--- src/rtl/noc_ni_param_if.sv ---
`default_nettype none
// ============================================================================
// noc_ni_param_if -- processor word channels and router flit channels of the NI
// Rev 1.0
// ============================================================================
interface noc_ni_param_if #(
  parameter int DATA_W = 32,
  parameter int FLIT_W = 8,
  parameter int ADDR_W = 2
);
  logic [DATA_W-1:0] tx_data;
  logic [ADDR_W-1:0] tx_dest;
  logic              tx_valid;
  logic              tx_ready;

  logic [FLIT_W-1:0] flit_out;
  logic              flit_out_valid;
  logic              flit_out_ready;

  logic [FLIT_W-1:0] flit_in;
  logic              flit_in_valid;
  logic              flit_in_ready;

  logic [DATA_W-1:0] rx_data;
  logic [ADDR_W-1:0] rx_dest;
  logic              rx_valid;
  logic              rx_ready;
  logic              rx_err;

  modport slave (
    input  tx_data, tx_dest, tx_valid, flit_out_ready, flit_in, flit_in_valid, rx_ready,
    output tx_ready, flit_out, flit_out_valid, flit_in_ready, rx_data, rx_dest, rx_valid, rx_err
  );

  modport master (
    output tx_data, tx_dest, tx_valid, flit_out_ready, flit_in, flit_in_valid, rx_ready,
    input  tx_ready, flit_out, flit_out_valid, flit_in_ready, rx_data, rx_dest, rx_valid, rx_err
  );
endinterface
`default_nettype wire

--- src/rtl/noc_ni_param.sv ---
`default_nettype none
// ============================================================================
// noc_ni_param -- word<->flit network interface; NOC_NI_CSUM_EN adds an XOR checksum flit
// Rev 1.0
// ============================================================================
module noc_ni_param #(
  parameter int          DATA_W  = 32,
  parameter int          FLIT_W  = 8,
  parameter int          ADDR_W  = 2,
  parameter int unsigned HDR_TAG = 32'b1011
) (
  input  logic           clk,
  input  logic           rst,
  noc_ni_param_if.slave  bus
);
  localparam int N     = DATA_W / FLIT_W;
  localparam int LEN_W = $clog2(N);
  localparam int T     = FLIT_W - ADDR_W - LEN_W;
  localparam logic [T-1:0]      TAG       = HDR_TAG[T-1:0];
  localparam logic [FLIT_W-1:0] TAIL_FLIT = '1;

  // Index of the highest nonzero flit; trailing zero flits are not sent.
  function automatic logic [LEN_W-1:0] len_m1_of(input logic [DATA_W-1:0] w);
    len_m1_of = '0;
    for (int i = 1; i < N; i++)
      if (w[i*FLIT_W +: FLIT_W] != '0) len_m1_of = LEN_W'(i);
  endfunction

`ifdef NOC_NI_CSUM_EN
  // Unsent flits are zero, so XOR over the whole word equals XOR over the payload.
  function automatic logic [FLIT_W-1:0] xor_flits(input logic [DATA_W-1:0] w);
    xor_flits = '0;
    for (int i = 0; i < N; i++) xor_flits ^= w[i*FLIT_W +: FLIT_W];
  endfunction
`endif

  // ---------------------------------------------------------------- TX path
  typedef enum logic [2:0] {
    TX_IDLE, TX_HEAD, TX_DATA,
`ifdef NOC_NI_CSUM_EN
    TX_CSUM,
`endif
    TX_TAIL
  } tx_state_t;

  tx_state_t         tx_state, tx_next;
  logic [DATA_W-1:0] tx_word;
  logic [FLIT_W-1:0] tx_hdr;
  logic [LEN_W-1:0]  tx_len_m1, tx_cnt;
  logic [LEN_W-1:0]  tx_len_new;
  logic [FLIT_W-1:0] tx_hdr_new;
`ifdef NOC_NI_CSUM_EN
  logic [FLIT_W-1:0] tx_csum;
`endif

  assign tx_len_new = len_m1_of(bus.tx_data);
  assign tx_hdr_new = {TAG, tx_len_new, bus.tx_dest};

  always_ff @(posedge clk) begin
    if (rst) tx_state <= TX_IDLE;
    else     tx_state <= tx_next;
  end

  always_comb begin
    tx_next            = tx_state;
    bus.tx_ready       = 1'b0;
    bus.flit_out_valid = 1'b0;
    bus.flit_out       = '0;
    case (tx_state)
      TX_IDLE: begin
        bus.tx_ready = 1'b1;
        if (bus.tx_valid) tx_next = TX_HEAD;
      end
      TX_HEAD: begin
        bus.flit_out_valid = 1'b1;
        bus.flit_out       = tx_hdr;
        if (bus.flit_out_ready) tx_next = TX_DATA;
      end
      TX_DATA: begin
        bus.flit_out_valid = 1'b1;
        bus.flit_out       = tx_word[FLIT_W-1:0];
        if (bus.flit_out_ready && tx_cnt == tx_len_m1) begin
`ifdef NOC_NI_CSUM_EN
          tx_next = TX_CSUM;
`else
          tx_next = TX_TAIL;
`endif
        end
      end
`ifdef NOC_NI_CSUM_EN
      TX_CSUM: begin
        bus.flit_out_valid = 1'b1;
        bus.flit_out       = tx_csum;
        if (bus.flit_out_ready) tx_next = TX_TAIL;
      end
`endif
      TX_TAIL: begin
        bus.flit_out_valid = 1'b1;
        bus.flit_out       = TAIL_FLIT;
        if (bus.flit_out_ready) tx_next = TX_IDLE;
      end
      default: tx_next = TX_IDLE;
    endcase
  end

  always_ff @(posedge clk) begin
    if (rst) begin
      tx_word   <= '0;
      tx_hdr    <= '0;
      tx_len_m1 <= '0;
      tx_cnt    <= '0;
`ifdef NOC_NI_CSUM_EN
      tx_csum   <= '0;
`endif
    end else begin
      if (tx_state == TX_IDLE && bus.tx_valid) begin
        tx_word   <= bus.tx_data;
        tx_hdr    <= tx_hdr_new;
        tx_len_m1 <= tx_len_new;
        tx_cnt    <= '0;
`ifdef NOC_NI_CSUM_EN
        tx_csum   <= tx_hdr_new ^ xor_flits(bus.tx_data);
`endif
      end else if (tx_state == TX_DATA && bus.flit_out_ready) begin
        tx_word <= tx_word >> FLIT_W;
        tx_cnt  <= tx_cnt + 1'b1;
      end
    end
  end

  // ---------------------------------------------------------------- RX path
  typedef enum logic [2:0] {
    RX_HEAD, RX_DATA,
`ifdef NOC_NI_CSUM_EN
    RX_CSUM,
`endif
    RX_TAIL, RX_HOLD
  } rx_state_t;

  rx_state_t         rx_state, rx_next;
  logic [DATA_W-1:0] rx_data_r;
  logic [ADDR_W-1:0] rx_dest_r;
  logic [LEN_W-1:0]  rx_len_m1, rx_cnt;
  logic              rx_err_r;
  logic              rx_tag_ok;
`ifdef NOC_NI_CSUM_EN
  logic [FLIT_W-1:0] rx_csum;
`endif

  assign rx_tag_ok   = bus.flit_in[FLIT_W-1 -: T] == TAG;
  assign bus.rx_data = rx_data_r;
  assign bus.rx_dest = rx_dest_r;

  always_ff @(posedge clk) begin
    if (rst) rx_state <= RX_HEAD;
    else     rx_state <= rx_next;
  end

  always_comb begin
    rx_next           = rx_state;
    bus.flit_in_ready = 1'b1;
    bus.rx_valid      = 1'b0;
    bus.rx_err        = 1'b0;
    case (rx_state)
      RX_HEAD: if (bus.flit_in_valid && rx_tag_ok) rx_next = RX_DATA;
      RX_DATA: begin
        if (bus.flit_in_valid && rx_cnt == rx_len_m1) begin
`ifdef NOC_NI_CSUM_EN
          rx_next = RX_CSUM;
`else
          rx_next = RX_TAIL;
`endif
        end
      end
`ifdef NOC_NI_CSUM_EN
      RX_CSUM: if (bus.flit_in_valid) rx_next = RX_TAIL;
`endif
      RX_TAIL: if (bus.flit_in_valid) rx_next = RX_HOLD;
      RX_HOLD: begin
        bus.flit_in_ready = 1'b0;
        bus.rx_valid      = 1'b1;
        bus.rx_err        = rx_err_r;
        if (bus.rx_ready) rx_next = RX_HEAD;
      end
      default: rx_next = RX_HEAD;
    endcase
  end

  always_ff @(posedge clk) begin
    if (rst) begin
      rx_data_r <= '0;
      rx_dest_r <= '0;
      rx_len_m1 <= '0;
      rx_cnt    <= '0;
      rx_err_r  <= 1'b0;
`ifdef NOC_NI_CSUM_EN
      rx_csum   <= '0;
`endif
    end else if (bus.flit_in_valid) begin
      case (rx_state)
        RX_HEAD: begin
          if (rx_tag_ok) begin
            rx_data_r <= '0;
            rx_dest_r <= bus.flit_in[ADDR_W-1:0];
            rx_len_m1 <= bus.flit_in[ADDR_W +: LEN_W];
            rx_cnt    <= '0;
            rx_err_r  <= 1'b0;
`ifdef NOC_NI_CSUM_EN
            rx_csum   <= bus.flit_in;
`endif
          end
        end
        RX_DATA: begin
          rx_data_r[rx_cnt*FLIT_W +: FLIT_W] <= bus.flit_in;
          rx_cnt <= rx_cnt + 1'b1;
`ifdef NOC_NI_CSUM_EN
          rx_csum <= rx_csum ^ bus.flit_in;
`endif
        end
`ifdef NOC_NI_CSUM_EN
        RX_CSUM: rx_err_r <= rx_err_r | (bus.flit_in != rx_csum);
`endif
        RX_TAIL: rx_err_r <= rx_err_r | (bus.flit_in != TAIL_FLIT);
        default: ;
      endcase
    end
  end
endmodule
`default_nettype wire

--- src/flat_wrapper.sv ---
// flat-port wrapper written by rule: the top's interface ports become plain ports
module noc_ni_param_flat 
#(
  parameter int          DATA_W  = 32,
  parameter int          FLIT_W  = 8,
  parameter int          ADDR_W  = 2,
  parameter int unsigned HDR_TAG = 32'b1011
)
  (clk, rst, bus_tx_data, bus_tx_dest, bus_tx_valid, bus_flit_out_ready, bus_flit_in, bus_flit_in_valid, bus_rx_ready, bus_tx_ready, bus_flit_out, bus_flit_out_valid, bus_flit_in_ready, bus_rx_data, bus_rx_dest, bus_rx_valid, bus_rx_err);
  noc_ni_param_if #(.DATA_W(DATA_W), .FLIT_W(FLIT_W), .ADDR_W(ADDR_W)) bus_i ();
  input  logic clk;
  input  logic rst;
  input wire logic [$bits(bus_i.tx_data)-1:0] bus_tx_data;
  input wire logic [$bits(bus_i.tx_dest)-1:0] bus_tx_dest;
  input wire logic [$bits(bus_i.tx_valid)-1:0] bus_tx_valid;
  input wire logic [$bits(bus_i.flit_out_ready)-1:0] bus_flit_out_ready;
  input wire logic [$bits(bus_i.flit_in)-1:0] bus_flit_in;
  input wire logic [$bits(bus_i.flit_in_valid)-1:0] bus_flit_in_valid;
  input wire logic [$bits(bus_i.rx_ready)-1:0] bus_rx_ready;
  output wire logic [$bits(bus_i.tx_ready)-1:0] bus_tx_ready;
  output wire logic [$bits(bus_i.flit_out)-1:0] bus_flit_out;
  output wire logic [$bits(bus_i.flit_out_valid)-1:0] bus_flit_out_valid;
  output wire logic [$bits(bus_i.flit_in_ready)-1:0] bus_flit_in_ready;
  output wire logic [$bits(bus_i.rx_data)-1:0] bus_rx_data;
  output wire logic [$bits(bus_i.rx_dest)-1:0] bus_rx_dest;
  output wire logic [$bits(bus_i.rx_valid)-1:0] bus_rx_valid;
  output wire logic [$bits(bus_i.rx_err)-1:0] bus_rx_err;
  assign bus_i.tx_data = bus_tx_data;
  assign bus_i.tx_dest = bus_tx_dest;
  assign bus_i.tx_valid = bus_tx_valid;
  assign bus_i.flit_out_ready = bus_flit_out_ready;
  assign bus_i.flit_in = bus_flit_in;
  assign bus_i.flit_in_valid = bus_flit_in_valid;
  assign bus_i.rx_ready = bus_rx_ready;
  assign bus_tx_ready = bus_i.tx_ready;
  assign bus_flit_out = bus_i.flit_out;
  assign bus_flit_out_valid = bus_i.flit_out_valid;
  assign bus_flit_in_ready = bus_i.flit_in_ready;
  assign bus_rx_data = bus_i.rx_data;
  assign bus_rx_dest = bus_i.rx_dest;
  assign bus_rx_valid = bus_i.rx_valid;
  assign bus_rx_err = bus_i.rx_err;
  noc_ni_param #(.DATA_W(DATA_W), .FLIT_W(FLIT_W), .ADDR_W(ADDR_W), .HDR_TAG(HDR_TAG)) u_core (.clk(clk), .rst(rst), .bus(bus_i));
endmodule
--- config.mk ---
export PLATFORM = asap7
export DESIGN_NAME = noc_ni_param_flat
export DESIGN_NICKNAME = d
export VERILOG_FILES = /design/src/rtl/noc_ni_param_if.sv /design/src/rtl/noc_ni_param.sv /design/src/flat_wrapper.sv
export SDC_FILE = /design/constraint.sdc
export NUM_CORES = 1
export LEC_CHECK = 0
export BUFFER_PORTS_ARGS = -buffer_cell BUFx4_ASAP7_75t_R
export CAP_MARGIN = 20
export CORE_UTILIZATION = 60
export CORNER = TC
export CTS_BUF_LIST = BUFx4_ASAP7_75t_R BUFx8_ASAP7_75t_R BUFx16f_ASAP7_75t_R
export DETAILED_ROUTE_END_ITERATION = 8
export GPL_TIMING_DRIVEN = 0
export PLACE_DENSITY = 0.95
export SYNTH_ARGS = -nofsm -noshare
export SYNTH_HDL_FRONTEND = slang
export SYNTH_SLANG_ARGS = --single-unit
--- constraint.sdc ---
# times in ps, capacitances in fF
create_clock -name clk -period 390 [get_ports clk]
set_clock_uncertainty 5 [all_clocks]
set_input_delay 58.5 -clock clk [delete_from_list [all_inputs] [get_ports clk]]
set_output_delay 58.5 -clock clk [all_outputs]
set_load 3 [all_outputs]
=== Yosys cells after proc, flatten, opt, wreduce, memory -nomap -nowiden ===
Cells that the tools add are included.

* Input bits: 48
* Output and inout bits: 47
* Bits in registers: 86
* Word-level logic and storage cells: 84

* Eq/ne operators: 19
* Bitwise operators: 1
* Shifts and indexed selects: 2
* Add/subtract/negate cells: 3
* Multiplexer cells: 28
* Reductions and logical operators: 20

{| class="wikitable"
|+ Operators with widths
! cell !! count
|-
| two-way mux 32 bit || 3
|-
| one-hot mux 32 bit (2 select lines) || 1
|-
| negator 5 -> 34 bit || 1
|-
| variable shift 8 x 34 -> 32 bit, first input constant || 1
|-
| variable part select 8 x 34 -> 32 bit || 1
|-
| bitwise mux 32 bit || 1
|-
| two-way mux 3 bit || 8
|-
| one-hot mux 3 bit (4 select lines) || 2
|-
| one-hot mux 8 bit (3 select lines) || 1
|-
| nonzero test 8 bit || 3
|-
| == test 3 x 2 -> 1 bit, second input constant || 4
|-
| != test 2 bit, second input constant || 5
|-
| AND reduction 3 bit || 3
|-
| != test 2 x 1 -> 1 bit, second input constant || 4
|-
| != test 8 bit, second input constant || 1
|-
| AND reduction 4 bit || 2
|-
| two-way mux 1 bit || 7
|-
| == test 3 x 1 -> 1 bit, second input constant || 2
|-
| logical NOT 3 bit || 2
|-
| two-way mux 2 bit || 3
|-
| nonzero test 2 bit || 3
|-
| logical AND 1 bit || 5
|-
| adder 2 x 1 -> 2 bit, second input constant || 2
|-
| == test 2 bit || 2
|-
| other kinds (6) || 6
|}

=== Depth between registers and ports, before layout ===
Gate-level depths: netlist (run 1).

* Word-level depth: 4
* Mapped depth: 7
* Gate-level depth less buffers: 4

=== Worst setup path before layout (run 1) ===
OpenSTA, ideal clock, no wires.

* Path type: register -> register
* From: register u_core.tx_state[1]
* To: register u_core.tx_word[22]
* Arrival: 219.9 ps
* Period minus slack after synthesis: 242.8 ps
* Path slack: 147.2 ps
* Data required time: 367.0 ps
* Cell stages (with the launch flop): 6
* Buffers on the path: 1
* Setup time: 18.0 ps
* Path through: DFFHQNx1 > INVx1 > AND3x1 > BUFx2 > OA211x2 > OA21x2

* Longest elaborated chain between the ends: 3
* Elaborated cells between the ends (all ways): 6
* Classes of those cells: eq/ne (1); mux (1); reduce/logical (4)

{| class="wikitable"
|+ Ends and longest elaborated chain
! what !! RTL line !! RTL
|-
| from (decl) || noc_ni_param.sv:46 || <nowiki>tx_state_t tx_state, tx_next;</nowiki>
|-
| from (signal assigned) || noc_ni_param.sv:61 || <nowiki>else tx_state <= tx_next;</nowiki>
|-
| == test 3 x 2 -> 1 bit / logical NOT 3 bit (equally long branches) || noc_ni_param.sv:124, noc_ni_param.sv:116 ||
|-
| logical AND 1 bit (on tied branches) || noc_ni_param.sv:124, noc_ni_param.sv:116 ||
|-
| nonzero test 2 bit (no line) / two-way mux 32 bit (equally long branches) || n/a ||
|-
| to (signal assigned) || noc_ni_param.sv:117 || <nowiki>tx_word <= bus.tx_data;</nowiki>
|-
| to (signal assigned) || noc_ni_param.sv:125 || <nowiki>tx_word <= tx_word >> FLIT_W;</nowiki>
|-
| to (decl) || noc_ni_param.sv:47 || <nowiki>logic [DATA_W-1:0] tx_word;</nowiki>
|}

Parallel ways exist; a longest one is shown, timed or not.
A chain may end at the register's enable or synchronous reset.

=== Final worst setup path (run 1) ===
* From: register u_core.tx_state[1]
* To: output port bus_flit_out[4]

* Longest elaborated chain between the ends: 2
* Elaborated cells between the ends (all ways): 4
* Classes of those cells: eq/ne (3); mux (1)

{| class="wikitable"
|+ Ends and longest elaborated chain
! what !! RTL line !! RTL
|-
| == test 3 x 2 -> 1 bit / == test 3 x 1 -> 1 bit (equally long branches) || noc_ni_param.sv:69 || <nowiki>case (tx_state)</nowiki>
|-
| one-hot mux 8 bit (3 select lines) (*) || noc_ni_param.sv:69 ||
|-
| to (decl) || flat_wrapper.sv:21 || <nowiki>output wire logic [$bits(bus_i.flit_out)-1:0] bus_flit_out;</nowiki>
|}

Every way passes the cells marked *; elsewhere a longest branch is shown, timed or not.

==> summary.md, run 1 <==
| Metric | Value |
|---|---|
| Share of cells above drive strength 1 | roughly 44% |
| Worst r2r src | u_core.tx_state[1] |
| Largest net degree at the start of global routing | 15 |
| Post-DP HPWL | 961.5 um |
| Gate power share | 20.7% |
| M4 Track Usage GR | 3.077% |
| Post-route cell area | 72.93 sq um |
| Grt total ovfl | 0 |
| Cts hold-fix bufs | 0 |
| Worst Tran Pin Value | approximately 90 ps |
| Total wire length | 1221 um |
| Largest delay contributor family on the critical path | flip-flops |
| Clock Tree Root | BUFx4 |
| Max Cap Viol | 0 |
| Cell Pwr Density | 7612 nW/um^2 |
| Max VDD drop | 3.932 mV |
| Max FO, Critical Path | 10 |
| Setup_tns | 0 ps |
| Die W | about 12 um |
| First-pass GRT wire length | 1967 um |
| Number of port buffers | 93 |
| N_diodes | 0 |
| Mapped Area | 59.44 sq um |
| Buf+Inv Stages, Crit Path | 2 |
| Area share of the leading cell type in the synthesized netlist | 40.23% |
| Routed vias | 4566 |
| Max-Slew Margin vs Limit | 71.20% |
| Inserted Clock Buffers | 9 |
| Worst-Skew Late Latency | between 60 and 70 ps |
| Post-synthesis sequential area ratio | between 40% and 50% |
| Post-place instance area | between 70 and 80 sq um |
| Worst setup EP type | primary output |
| Sw Pwr | about 0.00016 W |
| Post-CTS Setup Bufs | 0 |
| Critical Path Source Type | register |
| Die Y | 11.95 um |
| Crit-path max cell delay | 76 ps |
| Clock network power share | 30.3% |
| Sw frac | between 20 and 30% |
| DIE AREA | around 140 sq um |
| GRT M2 Usage | between 20 and 25% |
| Internal | 0.0003998 W |
| Crit-path slowest cell | DFFHQNx1 |
| Yosys reg bits | 82 |
| Synth Area per Inst | 0.1289 sq um |
| Hold_sp | rst |
| FMAX | 3058 MHz |
| CTS clk-pin slew, worst paths | 26 ps |
| Io pins | 95 |
| Post-DRT Antenna Nets | 0 |
| Routed length per instance | 1.902 um |
| Min Tclk post-route | ~330 ps |
| GR Util All Layers | 10.90% |
| Fin. Hold Viols | 0 |
| Leakage | 73.42 nW |
| Row count | 36 |
| Routing usage on M3 | 21.78% |
| Worst Hold Path EP | u_core.rx_err_r |
| Syn_nets | 509 |
| Register share of total power | 49.0% |
| Synth async-reset ratio | 0% |
| Yosys warnings | 1 |
| Most Crowded Layer GR | M2 |
| Final setup fails | 0 |
| R2R depth | 5 |
| Most frequent cells after synthesis | DFFHQNx1, INVx1, OA211x2, NAND2x1, OA21x2 |
| Crit share post-route | 83.84% |
| First-pass iteration count of the detailed router | 3 |
| Status | completed |
| Nets | 613 |
| Initial Utilization | 61.89% |
| Hold Path Class | primary input to register |
| Most frequent cell after synthesis | DFFHQNx1 |
| Iter 0 DRT Violations | 152 |
| RSZ-0062 raised after global routing | false |
| Post-CTS Resized | 0 |
| Cells after Synth | 461 |
| TritonCTS Sinks | 82 |
| Drt drc | 0 |
| Worst EP required | 327 ps |
| Number of H-tree levels | 3 |
| CTS tree | built |
| Setup CP Type | register to primary output |
| Max Slew Vio Count | 0 |
| Area leader, netlist | DFFHQNx1 |
| Number of global-route vias before repair | 4331 |
| Critical Path AT | 263 ps |
| Core Box Area | around 96 sq um |
| Critical R2R Capture | u_core.tx_word[21] |
| WHS Path Cells | 2 |
| Slack of the worst reg-to-reg path | 117 ps |
| Count of different cell masters after synthesis | 35 |
| Final GP Congestion | just under 0.6 |
| Bufs on Longest Clock Path | 2 |
| Top FF cell, synth | DFFHQNx1 |
| Via density per instance | 7.112 |
| Crit-path cells | BUFx2 -> OA21x2 -> AOI21x1 -> BUFx4 |
| Layout area overhead | 22.69% |
| Ranking of synthesized cells by area | DFFHQNx1, OA211x2, OAI22x1, INVx1, OA21x2 |
[flip-flops by register name, indices dropped and copies added (netlist names)]
register            count
u_core.tx_state         2
u_core.rx_state         2
u_core.rx_len_m1        2
u_core.rx_cnt           2
u_core.bus.rx_dest      2
u_core.tx_len_m1        1
u_core.tx_cnt           2
u_core.rx_err_r         1
u_core.tx_hdr           4
u_core.tx_word         32
u_core.bus.rx_data     32
[power groups by stage]
stage	clock (W)	sequential [W]	combinational (W)
detailed placement	0	0.000283	0.000114
global placement	0	0.000282	0.000112
CTS	0.000169	0.000272	0.000115
floorplan	0	0.000282	0.0000834
global route	0.000176	0.000273	0.000120
finish	0.000168	0.000272	0.000115
[final cells by class]
| class | instances | area [sq um] |
|---|---|---|
| clock inverters | 4 | 0.3791 |
| well taps | 72 | 2.100 |
| inverters | 81 | 3.689 |
| multi-input cells | 265 | 28.85 |
| repair buffers | 93 | 9.492 |
| clock buffers | 12 | 1.516 |
| plain buffers | 33 | 2.989 |
| fillers | 452 | 23.12 |
| flip-flops and latches | 82 | 23.91 |
[worst max-delay path by stage]
stage,depth (start not counted),slack [ps],start,end
2_1_floorplan,5,147,u_core.tx_state[1],u_core.tx_word[22]
3_3_place_gp,5,129,u_core.tx_state[1],u_core.tx_word[13]
3_5_place_dp,5,121,u_core.tx_state[1],u_core.tx_word[21]
4_1_cts,4,63,u_core.tx_state[1],bus_flit_out[5]
5_1_grt,4,54,u_core.tx_state[1],bus_flit_out[5]
6_report,4,63,u_core.tx_state[1],bus_flit_out[4]
[cells by family after synthesis]
family | synth area share, %
compound gates | 25.02
xor+xnor | 1.889
buf+inv | 11.23
flops | 40.23
simple gates | 21.63
[per-layer routing]
| metal | vias to the layer above | wire [um] |
|---|---|---|
| M4 | 69 | 157 |
| M5 | 0 | 58 |
| M1 | 1780 | - |
| M3 | 342 | 590 |
| M7 | - | 0 |
| M6 | 0 | 0 |
| M2 | 2375 | 415 |
[metrics by stage]
stage          hold slack (ps)  power (W)  utilization, %  worst slack (ps)  instances
6_report                 4.928  0.0005551           75.93             63.02        642
5_1_grt                  2.741  0.0005685           75.93             53.56        642
4_1_cts                  4.524  0.0005554           75.93             62.81        642
3_5_place_dp             47.55  0.0003968           73.95             121.1        626
3_3_place_gp             47.35  0.0003948           73.95             128.8        626
2_1_floorplan            45.70  0.0003650               -             147.2        461
[cells in the final DEF, fill, tap and decap left out, drive strengths merged, types with 9 or more instances in the layout]
cell / count
AOI21: 14
OAI22: 24
AO21: 9
OA21: 28
AND2: 28
OR4: 19
OR3: 26
BUF: 138
INV: 85
OA211: 34
DFFHQN: 82
NAND2: 34
No activity file was read; power rests on OpenSTA's default activity.
==> run 2, diff against run 1 <==
--- a/config.mk
+++ b/config.mk
@@ -7,12 +7,12 @@
 export LEC_CHECK = 0
 export BUFFER_PORTS_ARGS = -buffer_cell BUFx4_ASAP7_75t_R
 export CAP_MARGIN = 20
-export CORE_UTILIZATION = 60
+export CORE_UTILIZATION = 56
 export CORNER = TC
 export CTS_BUF_LIST = BUFx4_ASAP7_75t_R BUFx8_ASAP7_75t_R BUFx16f_ASAP7_75t_R
 export DETAILED_ROUTE_END_ITERATION = 8
 export GPL_TIMING_DRIVEN = 0
-export PLACE_DENSITY = 0.95
+export PLACE_DENSITY = 0.92
 export SYNTH_ARGS = -nofsm -noshare
 export SYNTH_HDL_FRONTEND = slang
 export SYNTH_SLANG_ARGS = --single-unit
==> constraint.sdc (replaced) <==
# times in ps, capacitances in fF
create_clock -name clk -period 330 [get_ports clk]
set_clock_uncertainty 5 [all_clocks]
set_input_delay 49.5 -clock clk [delete_from_list [all_inputs] [get_ports clk]]
set_output_delay 49.5 -clock clk [all_outputs]
set_load 3 [all_outputs]
==> summary.md, run 2 (synthesis gave the netlist of run 1 again) <==
| Metric | Value |
|---|---|
| Max VDD drop | 4.253 mV (+8.2%) |
| FMAX | 3165 MHz |
| Max Slew Vio Count | 0 (unchanged) |
| Reg area | 23.91 sq um (unchanged) |
| TritonCTS Sinks | 82 (unchanged) |
| Grt total ovfl | 0 (unchanged) |
| Largest delay contributor family on the critical path | buffers and inverters |
| Routed length per instance | 1.966 um (+3.4%) |
| Post-DRT Antenna Nets | 0 (unchanged) |
| Nets | 614 (+0.16%) |
| DR WL M4 | 145 um (-7.6%) |
| Slack of the worst reg-to-reg path | 56 ps (-61 ps) |
| Post-CTS Setup Bufs | 0 (unchanged) |
| Die Y | 12.30 um (+2.9%) |
| Row count | 37 (+2.8%) |
| CTS tree | built |
| First-pass iteration count of the detailed router | 4 (+1) |
| Fin. Hold Viols | 0 (unchanged) |
| Worst setup EP type | primary output |
| Bufs on Longest Clock Path | 2 (unchanged) |
| Max Cap Viol | 0 (unchanged) |
| Cell Pwr Density | 9020 nW/um^2 (+19%) |
| Crit-path cells | BUFx2 -> OA21x2 -> AOI21x1 -> BUFx4 |
| Hold Path Class | primary input to register |
| DIE AREA | 151.3 sq um (+5.9%) |
| Total wire length | 1266 um (+3.7%) |
| Number of global-route vias before repair | 4490 (+3.7%) |
| Fin util | 71.25% (-4.7 points) |
| Routed M2 length | 442 um (+6.5%) |
| Number of port buffers | 93 (unchanged) |
| Share of cells above drive strength 1 | 44.04% (unchanged) |
| Post-CTS Resized | 0 (unchanged) |
| Leakage | 73.51 nW (+0.12%) |
| Final GP Congestion | 0.5495 (-7.7%) |
| Crit share post-route | between 90% and 100% |
| Critical Path AT | 261 ps (-2 ps) |
| First-pass GRT wire length | 2050 um (+4.2%) |
| Setup CP Type | register to primary output |
| CTS clk-pin slew, worst paths | 29 ps (+3 ps) |
| Post-DP HPWL | 970 um (+0.88%) |
| Largest net degree at the start of global routing | 14 (-1) |
| Most frequent cells in the layout | BUFx4, DFFHQNx1, INVx1 |
| Die W | 12.30 um (+2.9%) |
| Setup_tns | 0 ps (unchanged) |
| Max-Slew Margin vs Limit | 69.06% (-2.1 points) |
| Area of the multi-input gates | 28.85 sq um (unchanged) |
| Fillers | 509 (+13%) |
| Initial Utilization | 57.99% (-3.9 points) |
| Worst EP required | 276 ps (-51 ps) |
| RSZ-0062 raised after global routing | false |
| Number of H-tree levels | 3 (unchanged) |
| Core Box Area | 102.5 sq um (+6.7%) |
| Worst Tran Pin Value | 99.01 ps (+6.845 ps) |
| Most common cell after layout, fill and taps aside | BUFx4 |
| Io pins | 95 (unchanged) |
| Max FO, Critical Path | 10 (unchanged) |
| Min Tclk post-route | 316.0 ps |
| Crit-path max cell delay | 74 ps (about the same) |
| Drt drc | 0 (unchanged) |
| Status | completed |
| Cts hold-fix bufs | 1 (+1) |
| Routed vias | 4539 (-0.59%) |
| N_diodes | 0 (unchanged) |
| M3 WL post-DR | 638 um (+8.1%) |
| Via density per instance | 7.048 (-0.90%) |
| GR Util All Layers | 10.32% (-0.58 points) |
| Crit-path slowest cell | DFFHQNx1 |
| Critical Path Source Type | register |
| Layout area overhead | 22.86% |
| Worst-Skew Late Latency | 65 ps (about the same) |
| Inserted Clock Buffers | 9 (unchanged) |
| Final setup fails | 0 (unchanged) |
| Buf+Inv Stages, Crit Path | 2 (unchanged) |
| Clock Tree Root | BUFx4 |
| Iter 0 DRT Violations | 101 (-34%) |
[run 2: changes by cell type in the layout (fill, tap and decap cells not counted)]
cell,previous run,this run
INVx3,1,2
BUFx2,21,22
BUFx16f,1,2
BUFx8,1,0
INVx2,3,4
INVx5,3,0
[run 2: worst register-to-register path, stage delays in order (launching register included)]
cell      delay [ps]
DFFHQNx1          73
INVx1             38
AND3x1            51
BUFx2             41
OA211x2           34
OA21x2            21
[run 2: layout make-up]
class                      count  area share (%)
multi-input combinational    265           39.51
sequential                    82           32.74
timing repair buffer          94           13.10
inverter                      81           5.051
buffer                        33           4.093
tap                           74           2.955
clock buffer                  12           2.276
clock inverter                 3          0.2795
[run 2: report_power, final]
part	switching, W	total (W)	internal (W)
combinational	0.0000683	0.000136	0.0000678
clock	0.000103	0.000201	0.0000986
sequential	0.00000836	0.000321	0.000313
[run 2: worst paths after layout]
check | start | to | cells past startpoint
worst max-delay path | u_core.tx_state[1] | bus_flit_out[7] | 4
worst max register to register | u_core.tx_state[1] | u_core.tx_word[17] | 5
worst min register to register | u_core.bus.rx_data[20] | u_core.bus.rx_data[20] | 1
worst min-delay path | bus_flit_in[5] | u_core.bus.rx_data[29] | 2
[run 2: routing by layer]
layer | up-vias | share of wire [%] | GRT usage, %
M1 | 1781 | - | -
M2 | 2389 | 35 | 21.87
M3 | 315 | 50 | 21.72
M4 | 54 | 11 | 4.148
M5 | 0 | 3.1 | 2.419
M6 | 0 | 0 | 0
M7 | - | 0 | 0
[run 2: metrics by stage]
| stage | hold WS (ps) | cell area [sq um] | setup WS (ps) | std cells | power (W) |
|---|---|---|---|---|---|
| after CTS | 11.04 | 73.03 | 16.41 | 644 | 0.0006583 |
| after global routing | 9.489 | 73.03 | 8.418 | 644 | 0.0006738 |
| after detailed placement | 47.35 | 71.09 | 62.96 | 628 | 0.0004688 |
| final | 9.965 | 73.03 | 14.01 | 644 | 0.0006588 |
| after floorplan | 45.70 | 59.44 | 87.15 | 461 | 0.0004314 |
| after global placement | 47.14 | 71.09 | 67.80 | 628 | 0.0004669 |
==> run 3, diff against run 2 <==
--- a/config.mk
+++ b/config.mk
@@ -7,12 +7,12 @@
 export LEC_CHECK = 0
 export BUFFER_PORTS_ARGS = -buffer_cell BUFx4_ASAP7_75t_R
 export CAP_MARGIN = 20
-export CORE_UTILIZATION = 56
+export CORE_UTILIZATION = 55
 export CORNER = TC
 export CTS_BUF_LIST = BUFx4_ASAP7_75t_R BUFx8_ASAP7_75t_R BUFx16f_ASAP7_75t_R
 export DETAILED_ROUTE_END_ITERATION = 8
 export GPL_TIMING_DRIVEN = 0
-export PLACE_DENSITY = 0.92
+export PLACE_DENSITY = 0.91
 export SYNTH_ARGS = -nofsm -noshare
 export SYNTH_HDL_FRONTEND = slang
 export SYNTH_SLANG_ARGS = --single-unit
==> summary.md, run 3 (synthesis gave the netlist of run 1 again) <==
| Metric | Value |
|---|---|
| Status | completed |
| M3 WL post-DR | 633 um (-0.78%) |
| Critical Path AT | 261 ps (about the same) |
| Clock Tree Root | BUFx4 |
| DIE AREA | 153.7 sq um (+1.5%) |
| Drt drc | 0 (unchanged) |
| Post-DRT Antenna Nets | 0 (unchanged) |
| Die W | 12.40 um (+0.76%) |
| First-pass iteration count of the detailed router | 4 (unchanged) |
| GR Util All Layers | 10.02% (-0.30 points) |
| Cts hold-fix bufs | 1 (unchanged) |
| Max Cap Viol | 0 (unchanged) |
| Critical Path Source Type | register |
| Min Tclk post-route | 315.7 ps (-0.3252 ps) |
| Number of global-route vias before repair | 4420 (-1.6%) |
| Hold Path Class | primary input to register |
| Largest net degree at the start of global routing | 16 (+2) |
| Number of port buffers | 93 (unchanged) |
| Critical Path Source | u_core.tx_state[0] |
| RSZ-0062 raised after global routing | false |
| CTS clk-pin slew, worst paths | 28 ps (about the same) |
| Final setup fails | 0 (unchanged) |
| Total wire length | 1238 um (-2.2%) |
| Most frequent cells in the layout | BUFx4, DFFHQNx1, INVx1 |
| Core Box Area | 106.4 sq um (+3.8%) |
| Worst EP required | 276 ps (about the same) |
| Crit-path cells | BUFx3 -> BUFx2 -> AO21x1 -> OAI21x1 -> BUFx4 |
| Io pins | 95 (unchanged) |
| Via density per instance | 6.855 (-2.7%) |
| Share of cells above drive strength 1 | 44.13% (+0.098 points) |
| Crit share post-route | 95.66% (-0.099 points) |
| Grt total ovfl | 0 (unchanged) |
| Setup_tns | 0 ps (unchanged) |
| Layout area overhead | 23.40% |
| Post-CTS Resized | 0 (unchanged) |
| Most common cell after layout, fill and taps aside | BUFx4 |
| CTS tree | built |
| Worst setup EP type | primary output |
| Leakage | 73.54 nW (about the same) |
| FMAX | 3168 MHz (+0.10%) |
| Bufs on Longest Clock Path | 2 (unchanged) |
| Max Slew Vio Count | 0 (unchanged) |
| Inserted Clock Buffers | 9 (unchanged) |
| Cell Pwr Density | 8994 nW/um^2 (-0.29%) |
| Die Y | 12.40 um (+0.76%) |
| Crit-path slowest cell | DFFHQNx1 |
| N_diodes | 0 (unchanged) |
| Post-DP HPWL | 957.2 um (-1.3%) |
| Hold_sp | bus_tx_data[29] |
| Overall Power | 0.0006597 W (+0.15%) |
| Crit-path max cell delay | 53 ps (-21 ps) |
| Worst Tran Pin Value | 102.2 ps (+3.185 ps) |
| Max FO, Critical Path | 10 (unchanged) |
| Initial Utilization | 55.88% (-2.1 points) |
| Iter 0 DRT Violations | 165 (+63%) |
| TritonCTS Sinks | 82 (unchanged) |
| First-pass GRT wire length | 2010 um (-2.0%) |
| Row count | 38 (+2.7%) |
| Max-Slew Margin vs Limit | 68.06% (-1.0 points) |
| Final GP Congestion | 0.5632 (+2.5%) |
| Max VDD drop | 4.573 mV (+7.5%) |
| Worst r2r src | u_core.tx_state[1] |
| Routed length per instance | 1.913 um (-2.7%) |
| Nets | 614 (unchanged) |
| DR WL M4 | 131 um (-9.7%) |
| Routed M2 length | 431 um (-2.5%) |
| Fin. Hold Viols | 0 (unchanged) |
| Post-CTS Setup Bufs | 0 (unchanged) |
| Routed vias | 4435 (-2.3%) |
| Number of H-tree levels | 3 (unchanged) |
| Setup CP Type | register to primary output |
| Worst-Skew Late Latency | 64 ps (about the same) |
## run 3: changes by cell type in the layout (fill, tap and decap cells not counted), sizes merged
cell,previous run,this run
CKINVDC,0,1
INV,84,85
BUF,139,138
## run 3: worst paths after layout
check | to | slack, ps | cells after the start
setup / recovery | bus_flit_out[2] | 14 | 5
hold / removal | u_core.tx_word[29] | 9 | 3
setup reg to reg | u_core.tx_word[8] | 63 | 5
hold reg to reg | u_core.bus.rx_data[22] | 47 | 1
## run 3: critical path, delay by kind of cell, from the launching register on
family / cells / cell delay (ps)
buffers and inverters: 3 / 99
flip-flops: 1 / 53
AO/OA/AOI/OAI: 2 / 41
## run 3: area by class of cell
class	instances	area (sq um)
clock buffer	11	1.414
tap	76	2.216
multi-input combinational	265	28.85
buffer	33	2.989
inverter	81	3.689
fill	535	33.02
timing repair buffer	94	9.564
sequential	82	23.91
clock inverter	5	0.7144
## run 3: power breakdown
part | total [W] | leakage [nW] | internal [W] | switching [W]
sequential | 0.000321 | 18.2 | 0.000313 | 0.00000821
combinational | 0.000136 | 52.9 | 0.0000678 | 0.0000682
clock | 0.000203 | 2.45 | 0.0000892 | 0.000113
## run 3: routing by layer
| layer | global-route usage, % | part of all wire (%) | vias to the layer above |
|---|---|---|---|
| M2 | 20.50 | 35 | 2337 |
| M7 | 0 | 0 | - |
| M1 | - | - | 1782 |
| M5 | 2.885 | 3.4 | 0 |
| M3 | 21.50 | 51 | 263 |
| M6 | 0 | 0 | 0 |
| M4 | 3.947 | 11 | 53 |
## run 3: per-stage QoR
stage / instances / util, % / hold slack [ps] / setup slack (ps) / instance area, sq um
global route: 647 / 68.96 / 6.891 / 3.371 / 73.35
finish: 647 / 68.96 / 9.471 / 14.34 / 73.35
detailed placement: 630 / 66.89 / 47.00 / 65.64 / 71.15
CTS: 647 / 68.96 / 8.169 / 14.33 / 73.35
global placement: 630 / 66.89 / 47.20 / 67.60 / 71.15
floorplan: 461 / - / 45.70 / 87.15 / 59.44
